[src/rtl/idt_cfg_ctrl.sv]
// idt_cfg_ctrl
// Serial configuration controller for an IDT clock synthesizer. A 24-bit
// config word {C[1:0],TTL,F[1:0],S[2:0],V[8:0],R[6:0]} is shifted out MSB
// first on idt_data/idt_sclk (device samples on the idt_sclk rising edge),
// then latched into the device with an idt_strobe pulse.
//
// Handshake: a word transfers on a rising osc_clk edge where cfg_valid and
// cfg_ready are both high. cfg_ready is high only while the FSM is IDLE, so
// cfg_valid/cfg_data are ignored while a sequence is in flight; the word is
// captured at the accept edge and later cfg_data changes have no effect.
//
// Ports:
//   osc_clk     in   single clock, rising edge
//   osc_reset_  in   asynchronous active-low reset
//   cfg_valid   in   cfg_data holds a word to program
//   cfg_data    in   24-bit config word
//   cfg_ready   out  high only in IDLE
//   busy        out  high whenever the FSM is not IDLE
//   done        out  one-cycle pulse in the first IDLE cycle after STROBE
//   idt_sclk    out  serial clock to the device
//   idt_data    out  serial data, bit 23 first
//   idt_strobe  out  load strobe
//   fsm_state   out  current FSM state encoding (debug observation)
//
// Parameters:
//   HALF_PER    idt_sclk half-period in osc_clk cycles (1..255)
//   STROBE_LEN  idt_strobe high time in osc_clk cycles (1..255)
//   AUTO_INIT   1: program INIT_CONFIG automatically after reset
//   INIT_CONFIG power-up config word

module idt_cfg_ctrl #(
    parameter int          HALF_PER    = 4,
    parameter int          STROBE_LEN  = 8,
    parameter int          AUTO_INIT   = 1,
    parameter logic [23:0] INIT_CONFIG = 24'h31149F
) (
    input  logic        osc_clk,
    input  logic        osc_reset_,
    input  logic        cfg_valid,
    input  logic [23:0] cfg_data,
    output logic        cfg_ready,
    output logic        busy,
    output logic        done,
    output logic        idt_sclk,
    output logic        idt_data,
    output logic        idt_strobe,
    output logic [2:0]  fsm_state
);

    typedef enum logic [2:0] {
        IDLE     = 3'd0,
        SHIFT_LO = 3'd1,
        SHIFT_HI = 3'd2,
        STROBE   = 3'd3,
        AUTO     = 3'd4
    } state_t;

    localparam state_t     RESET_STATE = (AUTO_INIT == 1) ? AUTO : IDLE;
    // Phase counters count down to zero, so load with length-1.
    localparam logic [7:0] HALF_LOAD   = 8'(HALF_PER - 1);
    localparam logic [7:0] STROBE_LOAD = 8'(STROBE_LEN - 1);

    state_t      state, state_n;
    logic [23:0] word, word_n;
    logic [4:0]  idx, idx_n;
    logic [7:0]  cnt, cnt_n;
    logic        done_n;
    logic        sclk_n, data_n, strobe_n, ready_n;

    assign fsm_state = state;

    always_ff @(posedge osc_clk or negedge osc_reset_) begin
        if (!osc_reset_) begin
            state      <= RESET_STATE;
            word       <= '0;
            idx        <= '0;
            cnt        <= '0;
            cfg_ready  <= 1'b0;
            busy       <= 1'b0;
            done       <= 1'b0;
            idt_sclk   <= 1'b0;
            idt_data   <= 1'b0;
            idt_strobe <= 1'b0;
        end else begin
            state      <= state_n;
            word       <= word_n;
            idx        <= idx_n;
            cnt        <= cnt_n;
            cfg_ready  <= ready_n;
            busy       <= ~ready_n;
            done       <= done_n;
            idt_sclk   <= sclk_n;
            idt_data   <= data_n;
            idt_strobe <= strobe_n;
        end
    end

    // Next-state logic. Outputs are derived from the next state so that the
    // registered outputs line up with the state they describe: the first bit
    // appears in the cycle right after the accept edge.
    always_comb begin
        state_n = state;
        word_n  = word;
        idx_n   = idx;
        cnt_n   = cnt;
        done_n  = 1'b0;

        case (state)
            AUTO: begin
                word_n  = INIT_CONFIG;
                idx_n   = 5'd23;
                cnt_n   = HALF_LOAD;
                state_n = SHIFT_LO;
            end
            IDLE: begin
                // cfg_ready is the registered view of IDLE; it stays low on
                // the first edge after reset, so nothing is accepted there.
                if (cfg_valid && cfg_ready) begin
                    word_n  = cfg_data;
                    idx_n   = 5'd23;
                    cnt_n   = HALF_LOAD;
                    state_n = SHIFT_LO;
                end
            end
            SHIFT_LO: begin
                if (cnt == 8'd0) begin
                    cnt_n   = HALF_LOAD;
                    state_n = SHIFT_HI;
                end else begin
                    cnt_n = cnt - 8'd1;
                end
            end
            SHIFT_HI: begin
                if (cnt == 8'd0) begin
                    if (idx != 5'd0) begin
                        idx_n   = idx - 5'd1;
                        cnt_n   = HALF_LOAD;
                        state_n = SHIFT_LO;
                    end else begin
                        cnt_n   = STROBE_LOAD;
                        state_n = STROBE;
                    end
                end else begin
                    cnt_n = cnt - 8'd1;
                end
            end
            STROBE: begin
                if (cnt == 8'd0) begin
                    state_n = IDLE;
                    done_n  = 1'b1;
                end else begin
                    cnt_n = cnt - 8'd1;
                end
            end
            default: begin
                state_n = IDLE;
            end
        endcase

        ready_n  = (state_n == IDLE);
        sclk_n   = (state_n == SHIFT_HI);
        strobe_n = (state_n == STROBE);
        data_n   = ((state_n == SHIFT_LO) || (state_n == SHIFT_HI)) ? word_n[idx_n] : 1'b0;
    end

endmodule

[config.mk]
export PLATFORM = ihp-sg13g2
export DESIGN_NAME = idt_cfg_ctrl
export DESIGN_NICKNAME = d
export VERILOG_FILES = /design/src/rtl/idt_cfg_ctrl.sv
export SDC_FILE = /design/constraint.sdc
export NUM_CORES = 1
export LEC_CHECK = 0
export BUFFER_PORTS_ARGS = -buffer_cell sg13g2_buf_2
export CAP_MARGIN = 20
export CORE_UTILIZATION = 55
export CTS_CLUSTER_DIAMETER = 60
export DETAILED_ROUTE_END_ITERATION = 7
export PLACE_DENSITY = 0.79
export SYNTH_ARGS = -nofsm -noshare
export SYNTH_HDL_FRONTEND = slang
export SYNTH_SLANG_ARGS = --single-unit
[constraint.sdc]
create_clock -name osc_clk -period 4.9 [get_ports osc_clk]
set_input_delay 0.245 -clock osc_clk [delete_from_list [all_inputs] [get_ports osc_clk]]
set_output_delay 0.245 -clock osc_clk [all_outputs]
set_load 0.03 [all_outputs]
# After elaboration in Yosys (flattened, before gate mapping)
# Index checks and enable logic that the tools add are counted.
# op_classes
order_cmp	1
reduce_logical	8
eq_ne	9
muxes	23
n_addsub	2
bitwise_logic	1
# ops
op	count
24-bit case mux with 2 select lines	1
8-bit case mux with 5 select lines	1
8-bit 2-to-1 mux	4
24-bit 2-to-1 mux	1
3-bit 2-to-1 mux	5
5-bit 2-to-1 mux	3
3-bit case mux with 5 select lines	1
5-bit case mux with 3 select lines	1
3-bit by 2-bit equality test with 1-bit output, second input constant	4
5-bit nonzero test	2
8-bit logical NOT	1
8-bit by 1-bit subtractor with 8-bit output, second input constant	1
3-bit by 1-bit equality test with 1-bit output, second input constant	2
3-bit logical NOT	2
5-bit by 6-bit less-than comparator with 1-bit output, second input constant	1
1-bit binary-select mux with 5-bit select	1
5-bit by 1-bit subtractor with 5-bit output, second input constant	1
1-bit 2-to-1 mux	4
2-bit != test, second input constant	2
3-bit equality test, second input constant	1
3-bit AND reduction	1
2-bit 2-to-1 mux	1
1-bit logical AND	1
1-bit logical OR	1
1-bit NOT	1
# word_totals
output_inout_bits	9
register_bits	46

# Depth between registers and ports, before layout
# Gate-level depths: netlist (run 1).
# depth
depth_word	7
ltp_mapped	11

# Worst setup path after synthesis (run 1)
# OpenSTA, ideal clock, no wires.
# synth_path
path_kind	flip-flop to flip-flop
start	register cnt[0]
end	register idt_data
t_arrival_ns	1.533
synth_period_minus_slack_ns	1.661
path_stages_with_launch	10
path_buffers	1
setup_slack_ns	3.239
required_ns	4.771
setup_ns	0.129
path_cell_list	dfrbpq_1 -> or4_1 -> buf_4 -> nor4_2 -> mux2_2 -> nor2_2 -> mux4_1 -> mux2_1 -> mux2_1 -> o21ai_1
# synth_between
elab_chain_cells	6
word_cells_on_any_way	13
# synth_rtl
element	line	text
from (decl)	66	logic [7:0] cnt, cnt_n;
from (signal assigned)	88	cnt <= cnt_n;
8-bit logical NOT (*)	126, 134, 148	
5-bit 2-to-1 mux, or another cell as far along	134	if (cnt == 8'd0) begin
5-bit case mux with 3 select lines or 3-bit case mux with 5 select lines (tied branches)	108	case (state)
1-bit binary-select mux with 5-bit select, or another cell as far along	163	data_n = ((state_n == SHIFT_LO) || (state_n == SHIFT_HI)) ? word_n[idx_n] : 1'b0;
1-bit 2-to-1 mux (implied by the code) or 1-bit logical OR (tied branches)	163	
1-bit 2-to-1 mux (*)	163	
via data_n	68	logic sclk_n, data_n, strobe_n, ready_n;
to (signal assigned)	93	idt_data <= data_n;
to (decl)	45	output logic idt_data,
# Mark *: on every way through the listed nets, which the timed path passes. The rest lies on a longest branch. The select of a mux whose other input is x is not followed.
# A chain may end at the register's enable or synchronous reset.

# Final worst setup path (run 1)
# layout_path
start	register state[2] (netlist: fsm_state[2])
end	register idt_data
# layout_between
elab_chain_cells	5
word_cells_on_any_way	18
# layout_rtl
element	line	text
from (decl)	63	state_t state, state_n;
from (signal assigned)	85	state <= state_n;
3-bit by 2-bit equality test with 1-bit output, or another cell as far along	108	
5-bit case mux with 3 select lines, or another cell as far along	108	
1-bit binary-select mux with 5-bit select, or another cell as far along	163	
1-bit 2-to-1 mux (implied by the code) or 1-bit logical OR (tied branches)	163	
1-bit 2-to-1 mux (*)	163	
via data_n	68	
# Marked as above.

==> results of run 1 <==
==> critical path: stages (launching register included) <==
cell      delay, ps
dfrbpq_1        180
inv_1           140
o21ai_1         360
buf_1           210
buf_1           160
buf_1           170
a22oi_1         140
mux4_1          200
mux2_1          120
mux2_1          110
o21ai_1          80
==> metal layers <==
metal,vias to the layer above,wire length (µm),GRT usage [%]
Metal5,-,0,0
Metal4,0,334,0.0643
Metal3,61,3010,11.0
Metal2,783,3690,18.2
Metal1,936,-,-
==> power groups by stage <==
| stage | clock network, mW | registers [mW] | logic, mW |
|---|---|---|---|
| 2_1_floorplan | 0 | 0.679 | 0.194 |
| 3_3_place_gp | 0 | 0.667 | 0.264 |
| 3_5_place_dp | 0 | 0.671 | 0.271 |
| 4_1_cts | 0.153 | 0.665 | 0.273 |
| 5_1_grt | 0.165 | 0.672 | 0.306 |
| 6_report | 0.149 | 0.664 | 0.272 |
==> final timing paths <==
check                              from        end  slack [ps]  depth (start not counted)
max in group asynchronous    osc_reset_  cfg_ready        3920                          4
max reg2reg                fsm_state[2]   idt_data        2900                         10
min reg2reg                      cnt[7]     cnt[7]         300                          1
min                        cfg_data[23]   word[23]         200                          3
min in group asynchronous    osc_reset_   word[18]         240                          1
max                        fsm_state[2]   idt_data        2900                         10
==> layout make-up <==
type / count / area (µm²) / area share (%)
inverters: 47 / 261 / 5.70
clock buffers: 9 / 131 / 2.85
multi-input cells: 134 / 1490 / 32.4
flip-flops and latches: 46 / 2250 / 49.2
repair buffers: 51 / 434 / 9.46
tie cells: 1 / 7.26 / 0.158
clock inverters: 2 / 10.9 / 0.238
==> registers in the layout, summed over array words and instances, names as in the netlist, 3 cells and up <==
register   cells
cnt            8
word          24
idx            5
fsm_state      3
==> synth_stat cells (3+ instances only) <==
cell and count:
nand3_1 5, mux4_1 6, dfrbpq_1 46, a21oi_1 4
nor3_1 8, nand2_1 22, nand4_1 3, inv_1 46
o21ai_1 26, a21o_1 3, nor2_1 14, mux2_1 6
nor2b_1 3, a22oi_1 14, buf_4 8, and2_1 5
==> logic make-up after synthesis <==
kind of cell / count (synthesis) / synth area share [%]
buf+inv: 57 / 9.55
compound gates: 47 / 11.2
mux: 13 / 8.63
flops: 46 / 54.4
other cells: 1 / 0.175
simple gates: 74 / 16.1
==> metrics by stage <==
stage	power, mW	cells	hold slack (ps)	worst slack, ps
2_1_floorplan	0.873	238	264	3240
3_3_place_gp	0.931	279	281	2980
3_5_place_dp	0.942	279	284	2890
4_1_cts	1.09	290	187	2910
5_1_grt	1.14	290	182	2740
6_report	1.09	290	204	2900
==> results by group, run 1 <==
Pwr
  – P_int: 0.805 mW
  – Leakage power total: 188 nW
  – Power per cell area: 237 nW/µm²
  – Clock power frac: 13.7%
  – Switching Share: 25.8%
  – Peak VDD IR: 1.69 mV
  – Register share of total power: 61.2%
  – Comb power frac: 25.1%
  – NetSw: 0.280 mW

Setup path
  – Worst path required time: 5000 ps
  – Setup crit end kind: register
  – Critical path type: register to register
  – Setup crit start kind: register
  – Crit path DAT: 2110 ps
  – Crit path max fanout: 8

STA
  – Final setup fails: 0
  – Clock Skew: 6.62 ps
  – FMAX: 499 MHz
  – Period minus WS final: 2010 ps
  – Final Hold Vio Count: 0
  – Fin crit share: 40.9%
  – Rel. slew slack: 81.8%
  – Final Max Tran Viols: 0
  – Worst-Margin Slew: 456 ps
  – Max-fanout violation count: 0
  – Total negative slack: 0 ps
  – RSZ-0062 raised after global routing: no

Run status
  – Status: finished clean

Cells and area
  – Filler cells: 351
  – Commonest non-fill, non-tap cell in the layout: inv_1
  – Final net count: 317
  – Commonest cells after routing, fill and taps aside: inv_1, dfrbpq_1, buf_2
  – Finished Cell Area: 4580 µm²
  – Core Util, Final: 63.8%
  – N_diodes: 0
  – Area growth syn-to-layout: 10.6%
  – Share of cells above drive strength 1: 17.6%

Clock tree
  – Clock Sinks: 46
  – H-tree level count: 3
  – Clk buf depth: 2
  – Root buffer cell: buf_4
  – # resized after CTS: 0
  – Clock Latency Late Sink: 230 ps
  – # Post-CTS Setup Buffers: 0
  – CTS tree: done
  – Hold-fix buffers, CTS: 0
  – Number of buffers created by CTS: 9
  – Clock transition at the registers of the reported paths: 50 ps

Logic synthesis
  – Top_reg_cell synth: dfrbpq_1
  – Post-Syn Area: 4140 µm²
  – Synth Instances: 238
  – Netlist cell types: 29
  – Largest area contributor in the netlist: dfrbpq_1
  – Yosys warnings: 1
  – Post-synthesis sequential area ratio: 54.4%
  – Post-synthesis register bit count: 46
  – Top cells by area, synth: dfrbpq_1, inv_1, o21ai_1
  – Yosys top cell area share: 54.4%
  – Mean Syn Cell Area: 17.4 µm²
  – Syn_nets: 265

Placed design
  – Placer Congestion: 0.484
  – Final HPWL DP: 5.42 mm
  – Area after DPL: 4440 µm²
  – Buffers on Ports: 35

GRT
  – Largest net degree at the start of global routing: 9
  – GR Util All Layers: 7.11%
  – Number of global-route vias before repair: 1858
  – Grt total ovfl: 0
  – Initial antenna violation count: 0
  – First-pass GRT wire length: 11.5 mm

Routing
  – First-pass DRT Iterations: 4
  – Drt total wl: 7.03 mm
  – Via density: 6.14
  – DRT antenna net count: 0
  – DRC: 0
  – DRT iter0 DRCs: 128
  – DR WL/cell: 24.2 µm
  – Total vias in the final route: 1780

Floorplanning
  – Ports: 36
  – Tapcell count: 0
  – Core Box Area: 7190 µm²
  – Starting Density: 57.7%
  – Total Die Area: 14800 µm²
  – Rows: 22
  – Die Span X: 122 µm
  – Die height: 122 µm

Hold path
  – Hold Crit Class: input port to register

Flow run
  – Number of max-cap violations: 0
(Power assumes the default switching activity.)
==> run 2, diff against run 1 <==
==> constraint.sdc (replaced) <==
create_clock -name osc_clk -period 2.1 [get_ports osc_clk]
set_input_delay 0.105 -clock osc_clk [delete_from_list [all_inputs] [get_ports osc_clk]]
set_output_delay 0.105 -clock osc_clk [all_outputs]
set_load 0.03 [all_outputs]
==> results by group, run 2 (same netlist as run 1, synthesis figures left out) <==
Clock tree
  – Hold-fix buffers, CTS: 0 (unchanged)
  – Clock transition at the registers of the reported paths: 50 ps (about the same)
  – CTS tree: done (unchanged)
  – Clock Latency Late Sink: 230 ps (about the same)
  – # resized after CTS: 0 (unchanged)
  – H-tree level count: 3 (unchanged)
  – # Post-CTS Setup Buffers: 0 (unchanged)
  – Clock Sinks: 46 (unchanged)
  – Clk buf depth: 2 (unchanged)
  – Root buffer cell: buf_4 (unchanged)
  – Number of buffers created by CTS: 9 (unchanged)

STA
  – Max-fanout violation count: 0 (unchanged)
  – Hold_ws: 62.1 ps (was 204 ps)
  – RSZ-0062 raised after global routing: no (unchanged)
  – Final worst setup slack: 281 ps (was 2900 ps)
  – Final Hold Vio Count: 0 (unchanged)
  – Worst-Margin Slew: 367 ps (was 456 ps)
  – Total negative slack: 0 ps (unchanged)
  – FMAX: 550 MHz (was 499 MHz)
  – Fin crit share: 86.6% (was 40.9%)
  – Final setup fails: 0 (unchanged)
  – Period minus WS final: 1820 ps (was 2010 ps)
  – Final Max Tran Viols: 0 (unchanged)
  – Rel. slew slack: 85.4% (was 81.8%)
  – Clock Skew: 4.45 ps (was 6.62 ps)

Setup path
  – Most common cell on crit path: mux2_1 (was buf_1)
  – Reg2reg path depth: 8 (was 10)
  – CP delay by family, top: multiplexers (was buffers and inverters)
  – Setup crit end kind: register (unchanged)
  – Worst path bufs/invs: 0 (was 4)
  – Worst r2r src: cnt[0] (was fsm_state[2])
  – Crit path DAT: 1920 ps (was 2110 ps)
  – Max stage delay cell, worst path: or4_1 (was o21ai_1)
  – Reg-to-reg setup timing slack: 280 ps (was 2900 ps)
  – Crit path max fanout: 6 (was 8)
  – Critical path type: register to register (unchanged)
  – Critical-path cell list: or4_1 -> nor4_2 -> mux2_2 -> nor2_2 -> mux4_1 -> mux2_1 -> mux2_1 -> o21ai_1 (was inv_1 -> o21ai_1 -> buf_1 -> buf_1 -> buf_1 -> a22oi_1 -> mux4_1 -> mux2_1 -> mux2_1 -> o21ai_1)
  – Worst R2R End: idt_data (unchanged)
  – Setup crit start: cnt[0] (was fsm_state[2])
  – Worst path required time: 2200 ps (was 5000 ps)
  – Setup crit start kind: register (unchanged)
  – Crit-path max cell delay: 290 ps (was 360 ps)

Pwr
  – NetSw: 0.651 mW (was 0.280 mW)
  – Peak VDD IR: 5.55 mV (was 1.69 mV)
  – Comb power frac: 25.0% (was 25.1%)
  – Leakage power total: 186 nW (was 188 nW)
  – Clock power frac: 13.7% (about the same)
  – Register share of total power: 61.3% (was 61.2%)
  – Switching Share: 25.7% (was 25.8%)
  – Power per cell area: 550 nW/µm² (was 237 nW/µm²)
  – P_int: 1.88 mW (was 0.805 mW)
  – Final Power: 2.53 mW (was 1.09 mW)

Flow run
  – Number of max-cap violations: 0 (unchanged)

Floorplanning
  – Die height: 122 µm (unchanged)
  – Core Box Area: 7190 µm² (unchanged)
  – Ports: 36 (unchanged)
  – Rows: 22 (unchanged)
  – Starting Density: 57.7% (unchanged)
  – Tapcell count: 0 (unchanged)
  – Total Die Area: 14800 µm² (unchanged)
  – Die Span X: 122 µm (unchanged)

Cells and area
  – Top reg by flops: word (unchanged)
  – Max reg flops: 24 (unchanged)
  – Commonest cells after routing, fill and taps aside: inv_1, dfrbpq_1, buf_2 (unchanged)
  – Share of cells above drive strength 1: 17.4% (was 17.6%)
  – Fin cells: 293 (was 290)
  – Area growth syn-to-layout: 11.2% (was 10.6%)
  – Commonest non-fill, non-tap cell in the layout: inv_1 (unchanged)
  – N_diodes: 0 (unchanged)
  – Final net count: 320 (was 317)
  – Finished Cell Area: 4600 µm² (was 4580 µm²)
  – Core Util, Final: 64.1% (was 63.8%)
  – Top flop regs: word: 24 flops, cnt: 8 flops, idx: 5 flops (unchanged)

GRT
  – First-pass GRT wire length: 11.0 mm (was 11.5 mm)
  – Grt total ovfl: 0 (unchanged)
  – GR Util All Layers: 6.85% (was 7.11%)
  – Number of global-route vias before repair: 1807 (was 1858)
  – Largest net degree at the start of global routing: 9 (unchanged)
  – Initial antenna violation count: 0 (unchanged)

Routing
  – First-pass DRT Iterations: 4 (unchanged)
  – DRT iter0 DRCs: 110 (was 128)
  – DR WL/cell: 23.2 µm (was 24.2 µm)
  – Total vias in the final route: 1764 (was 1780)
  – DRT antenna net count: 0 (unchanged)
  – DRC: 0 (unchanged)
  – Drt total wl: 6.81 mm (was 7.03 mm)
  – Via density: 6.02 (was 6.14)

Hold path
  – Hold Crit Class: input port to register (unchanged)
  – Hold path start: cfg_data[21] (was cfg_data[23])
  – Worst Hold End: word[21] (was word[23])
  – Hold Crit Depth: 3 (unchanged)

Placed design
  – Final HPWL DP: 5.32 mm (was 5.42 mm)
  – Buffers on Ports: 35 (unchanged)
  – Area after DPL: 4460 µm² (was 4440 µm²)
  – Dpl cells: 282 (was 279)
  – Pre-CTS setup slack: 306 ps (was 2890 ps)
  – Placer Congestion: 0.476 (was 0.484)

Run status
  – Status: finished clean (unchanged)
## run 2: cell types whose count changed in the layout (fill, tap and decap cells not counted)
| cell | change |
|---|---|
| buf_1 | +3 |
## run 2: how the worst max path moves through the flow
stage,end,cells past startpoint
2_1_floorplan,idt_data,9
3_3_place_gp,idt_data,8
3_5_place_dp,idt_data,8
4_1_cts,idt_data,8
5_1_grt,idt_data,8
6_report,idt_data,8
## run 2: final cells by class
cell class / count / area, µm²
Inverter: 47 / 261
Tie cell: 1 / 7.26
Multi-Input combinational cell: 134 / 1490
Sequential cell: 46 / 2250
Timing Repair Buffer: 54 / 455
Fill cell: 355 / 2580
Clock buffer: 9 / 131
Clock inverter: 2 / 10.9
## run 2: worst reg2reg max path, stage delays in order, from the launching register on
cell,delay [ps]
dfrbpq_1,220
or4_1,290
nor4_2,170
mux2_2,230
nor2_2,180
mux4_1,280
mux2_1,120
mux2_1,120
o21ai_1,80
## run 2: metal layers
layer	GRT usage (%)	wire length, µm	up-vias
Metal3	10.2	2910	50
Metal5	0	0	-
Metal1	-	-	939
Metal2	18.0	3660	775
Metal4	0.193	228	0
## run 2: power by group through the flow
stage                     clock, mW  combinational [mW]  sequential, mW
final                         0.347               0.632            1.55
after global placement            0               0.620            1.56
after detailed placement          0               0.632            1.57
after global routing          0.388               0.713            1.57
after CTS                     0.356               0.635            1.55
after floorplan                   0               0.453            1.58
==> run 3, diff against run 2 <==
--- a/config.mk
+++ b/config.mk
@@ -11,6 +11,7 @@
 export CTS_CLUSTER_DIAMETER = 60
 export DETAILED_ROUTE_END_ITERATION = 7
 export PLACE_DENSITY = 0.79
+export REMOVE_ABC_BUFFERS = 1
 export SYNTH_ARGS = -nofsm -noshare
 export SYNTH_HDL_FRONTEND = slang
 export SYNTH_SLANG_ARGS = --single-unit
==> results by group, run 3 (same netlist as run 1, synthesis figures left out) <==
GRT
  – Largest net degree at the start of global routing: 9 (unchanged)
  – Initial antenna violation count: 0 (unchanged)
  – Grt total ovfl: 0 (unchanged)
  – GR Util All Layers: 6.75% (was 6.85%)
  – First-pass GRT wire length: 11.1 mm (was 11.0 mm)
  – Number of global-route vias before repair: 1828 (was 1807)

Routing
  – Metal3 WL: 2.91 mm (about the same)
  – Metal4 WL post-DR: 229 µm (was 228 µm)
  – DRT antenna net count: 0 (unchanged)
  – Total vias in the final route: 1749 (was 1764)
  – WL Metal2: 3.66 mm (about the same)
  – First-pass DRT Iterations: 4 (unchanged)
  – Drt total wl: 6.80 mm (was 6.81 mm)
  – DRT iter0 DRCs: 131 (was 110)
  – Via density: 5.93 (was 6.02)
  – DRC: 0 (unchanged)
  – DR WL/cell: 23.0 µm (was 23.2 µm)

Floorplanning
  – Starting Density: 57.7% (unchanged)
  – Core Box Area: 7190 µm² (unchanged)
  – Ports: 36 (unchanged)
  – Tapcell count: 0 (unchanged)
  – Die Span X: 122 µm (unchanged)
  – Die height: 122 µm (unchanged)
  – Total Die Area: 14800 µm² (unchanged)
  – Rows: 22 (unchanged)

Placed design
  – Pre-CTS setup slack: 273 ps (was 306 ps)
  – Buffers on Ports: 35 (unchanged)
  – Area after DPL: 4480 µm² (was 4460 µm²)
  – Dpl cells: 284 (was 282)
  – Final HPWL DP: 5.36 mm (was 5.32 mm)
  – Placer Congestion: 0.475 (was 0.476)

Cells and area
  – Area growth syn-to-layout: 11.5% (was 11.2%)
  – Top flop regs: word: 24 flops, cnt: 8 flops, idx: 5 flops (unchanged)
  – Max reg flops: 24 (unchanged)
  – Share of cells above drive strength 1: 17.3% (was 17.4%)
  – Commonest non-fill, non-tap cell in the layout: inv_1 (unchanged)
  – Final net count: 322 (was 320)
  – Commonest cells after routing, fill and taps aside: inv_1, dfrbpq_1, buf_2 (unchanged)
  – Fin cells: 295 (was 293)
  – N_diodes: 0 (unchanged)
  – Finished Cell Area: 4620 µm² (was 4600 µm²)
  – Core Util, Final: 64.3% (was 64.1%)
  – Top reg by flops: word (unchanged)

STA
  – Hold_ws: 66.1 ps (was 62.1 ps)
  – Total negative slack: 0 ps (unchanged)
  – Rel. slew slack: 81.8% (was 85.4%)
  – Fin crit share: 87.4% (was 86.6%)
  – Clock Skew: 3.12 ps (was 4.45 ps)
  – Final worst setup slack: 265 ps (was 281 ps)
  – FMAX: 545 MHz (was 550 MHz)
  – Final setup fails: 0 (unchanged)
  – Max-fanout violation count: 0 (unchanged)
  – Period minus WS final: 1840 ps (was 1820 ps)
  – RSZ-0062 raised after global routing: no (unchanged)
  – Worst-Margin Slew: 456 ps (was 367 ps)
  – Final Max Tran Viols: 0 (unchanged)
  – Final Hold Vio Count: 0 (unchanged)

Setup path
  – Worst path required time: 2200 ps (about the same)
  – Critical path depth in cells: 8 (unchanged)
  – Crit path to: idt_data (unchanged)
  – Setup crit end kind: register (unchanged)
  – Worst path bufs/invs: 0 (unchanged)
  – Max stage delay cell, worst path: or4_1 (unchanged)
  – Critical path type: register to register (unchanged)
  – Reg2reg path depth: 8 (unchanged)
  – Most common cell on crit path: mux2_1 (unchanged)
  – CP delay by family, top: multiplexers (unchanged)
  – Worst R2R End: idt_data (unchanged)
  – Worst r2r src: cnt[0] (unchanged)
  – Crit path DAT: 1930 ps (was 1920 ps)
  – Crit-path max cell delay: 300 ps (was 290 ps)
  – Setup crit start: cnt[0] (unchanged)
  – Setup crit start kind: register (unchanged)
  – Critical-path cell list: or4_1 -> nor4_2 -> mux2_2 -> nor2_2 -> mux4_1 -> mux2_1 -> mux2_1 -> o21ai_1 (unchanged)
  – Reg-to-reg setup timing slack: 260 ps (was 280 ps)
  – Crit path max fanout: 6 (unchanged)

Clock tree
  – Clk buf depth: 2 (unchanged)
  – H-tree level count: 3 (unchanged)
  – # resized after CTS: 0 (unchanged)
  – Number of buffers created by CTS: 9 (unchanged)
  – # Post-CTS Setup Buffers: 0 (unchanged)
  – Clock Latency Late Sink: 220 ps (was 230 ps)
  – Hold-fix buffers, CTS: 0 (unchanged)
  – CTS tree: done (unchanged)
  – Clock transition at the registers of the reported paths: 50 ps (about the same)
  – Clock Sinks: 46 (unchanged)
  – Root buffer cell: buf_4 (unchanged)

Pwr
  – Leakage power total: 187 nW (was 186 nW)
  – Peak VDD IR: 6.58 mV (was 5.55 mV)
  – Power per cell area: 550 nW/µm² (about the same)
  – Final Power: 2.54 mW (was 2.53 mW)

Hold path
  – Hold Crit Class: input port to register (unchanged)

Run status
  – Status: finished clean (unchanged)

Flow run
  – Number of max-cap violations: 0 (unchanged)
-- run 3: routing by layer --
layer / GRT usage [%] / part of all wire (%) / up-vias
Metal3: 10.6 / 43 / 41
Metal4: 0.354 / 3.4 / 0
Metal5: 0 / 0 / -
Metal2: 16.8 / 54 / 755
Metal1: - / - / 953
-- run 3: worst min-delay path: stages --
cell and delay [ps]:
buf_2 60, nand2_1 30, o21ai_1 60
-- run 3: area by class of cell --
cell class,instances,area (µm²)
Tie cell,1,7.26
Clock buffer,9,131
Sequential cell,46,2250
Timing Repair Buffer,56,470
Inverter,47,261
Clock inverter,2,10.9
Fill cell,350,2570
Multi-Input combinational cell,134,1490
-- run 3: how the worst min path moves through the flow --
stage / from / end / cells past startpoint
after floorplan: osc_reset_ / busy / 0
after global placement: cnt[7] / cnt[7] / 1
after detailed placement: cnt[7] / cnt[7] / 1
after CTS: cfg_data[18] / word[18] / 3
after global routing: cfg_data[23] / word[23] / 3
final: cfg_data[23] / word[23] / 3
-- run 3: power breakdown --
group          switching [mW]  internal (mW)
Combinational           0.400          0.246
Clock                   0.185          0.160
Sequential             0.0669           1.48
Total                   0.652           1.89
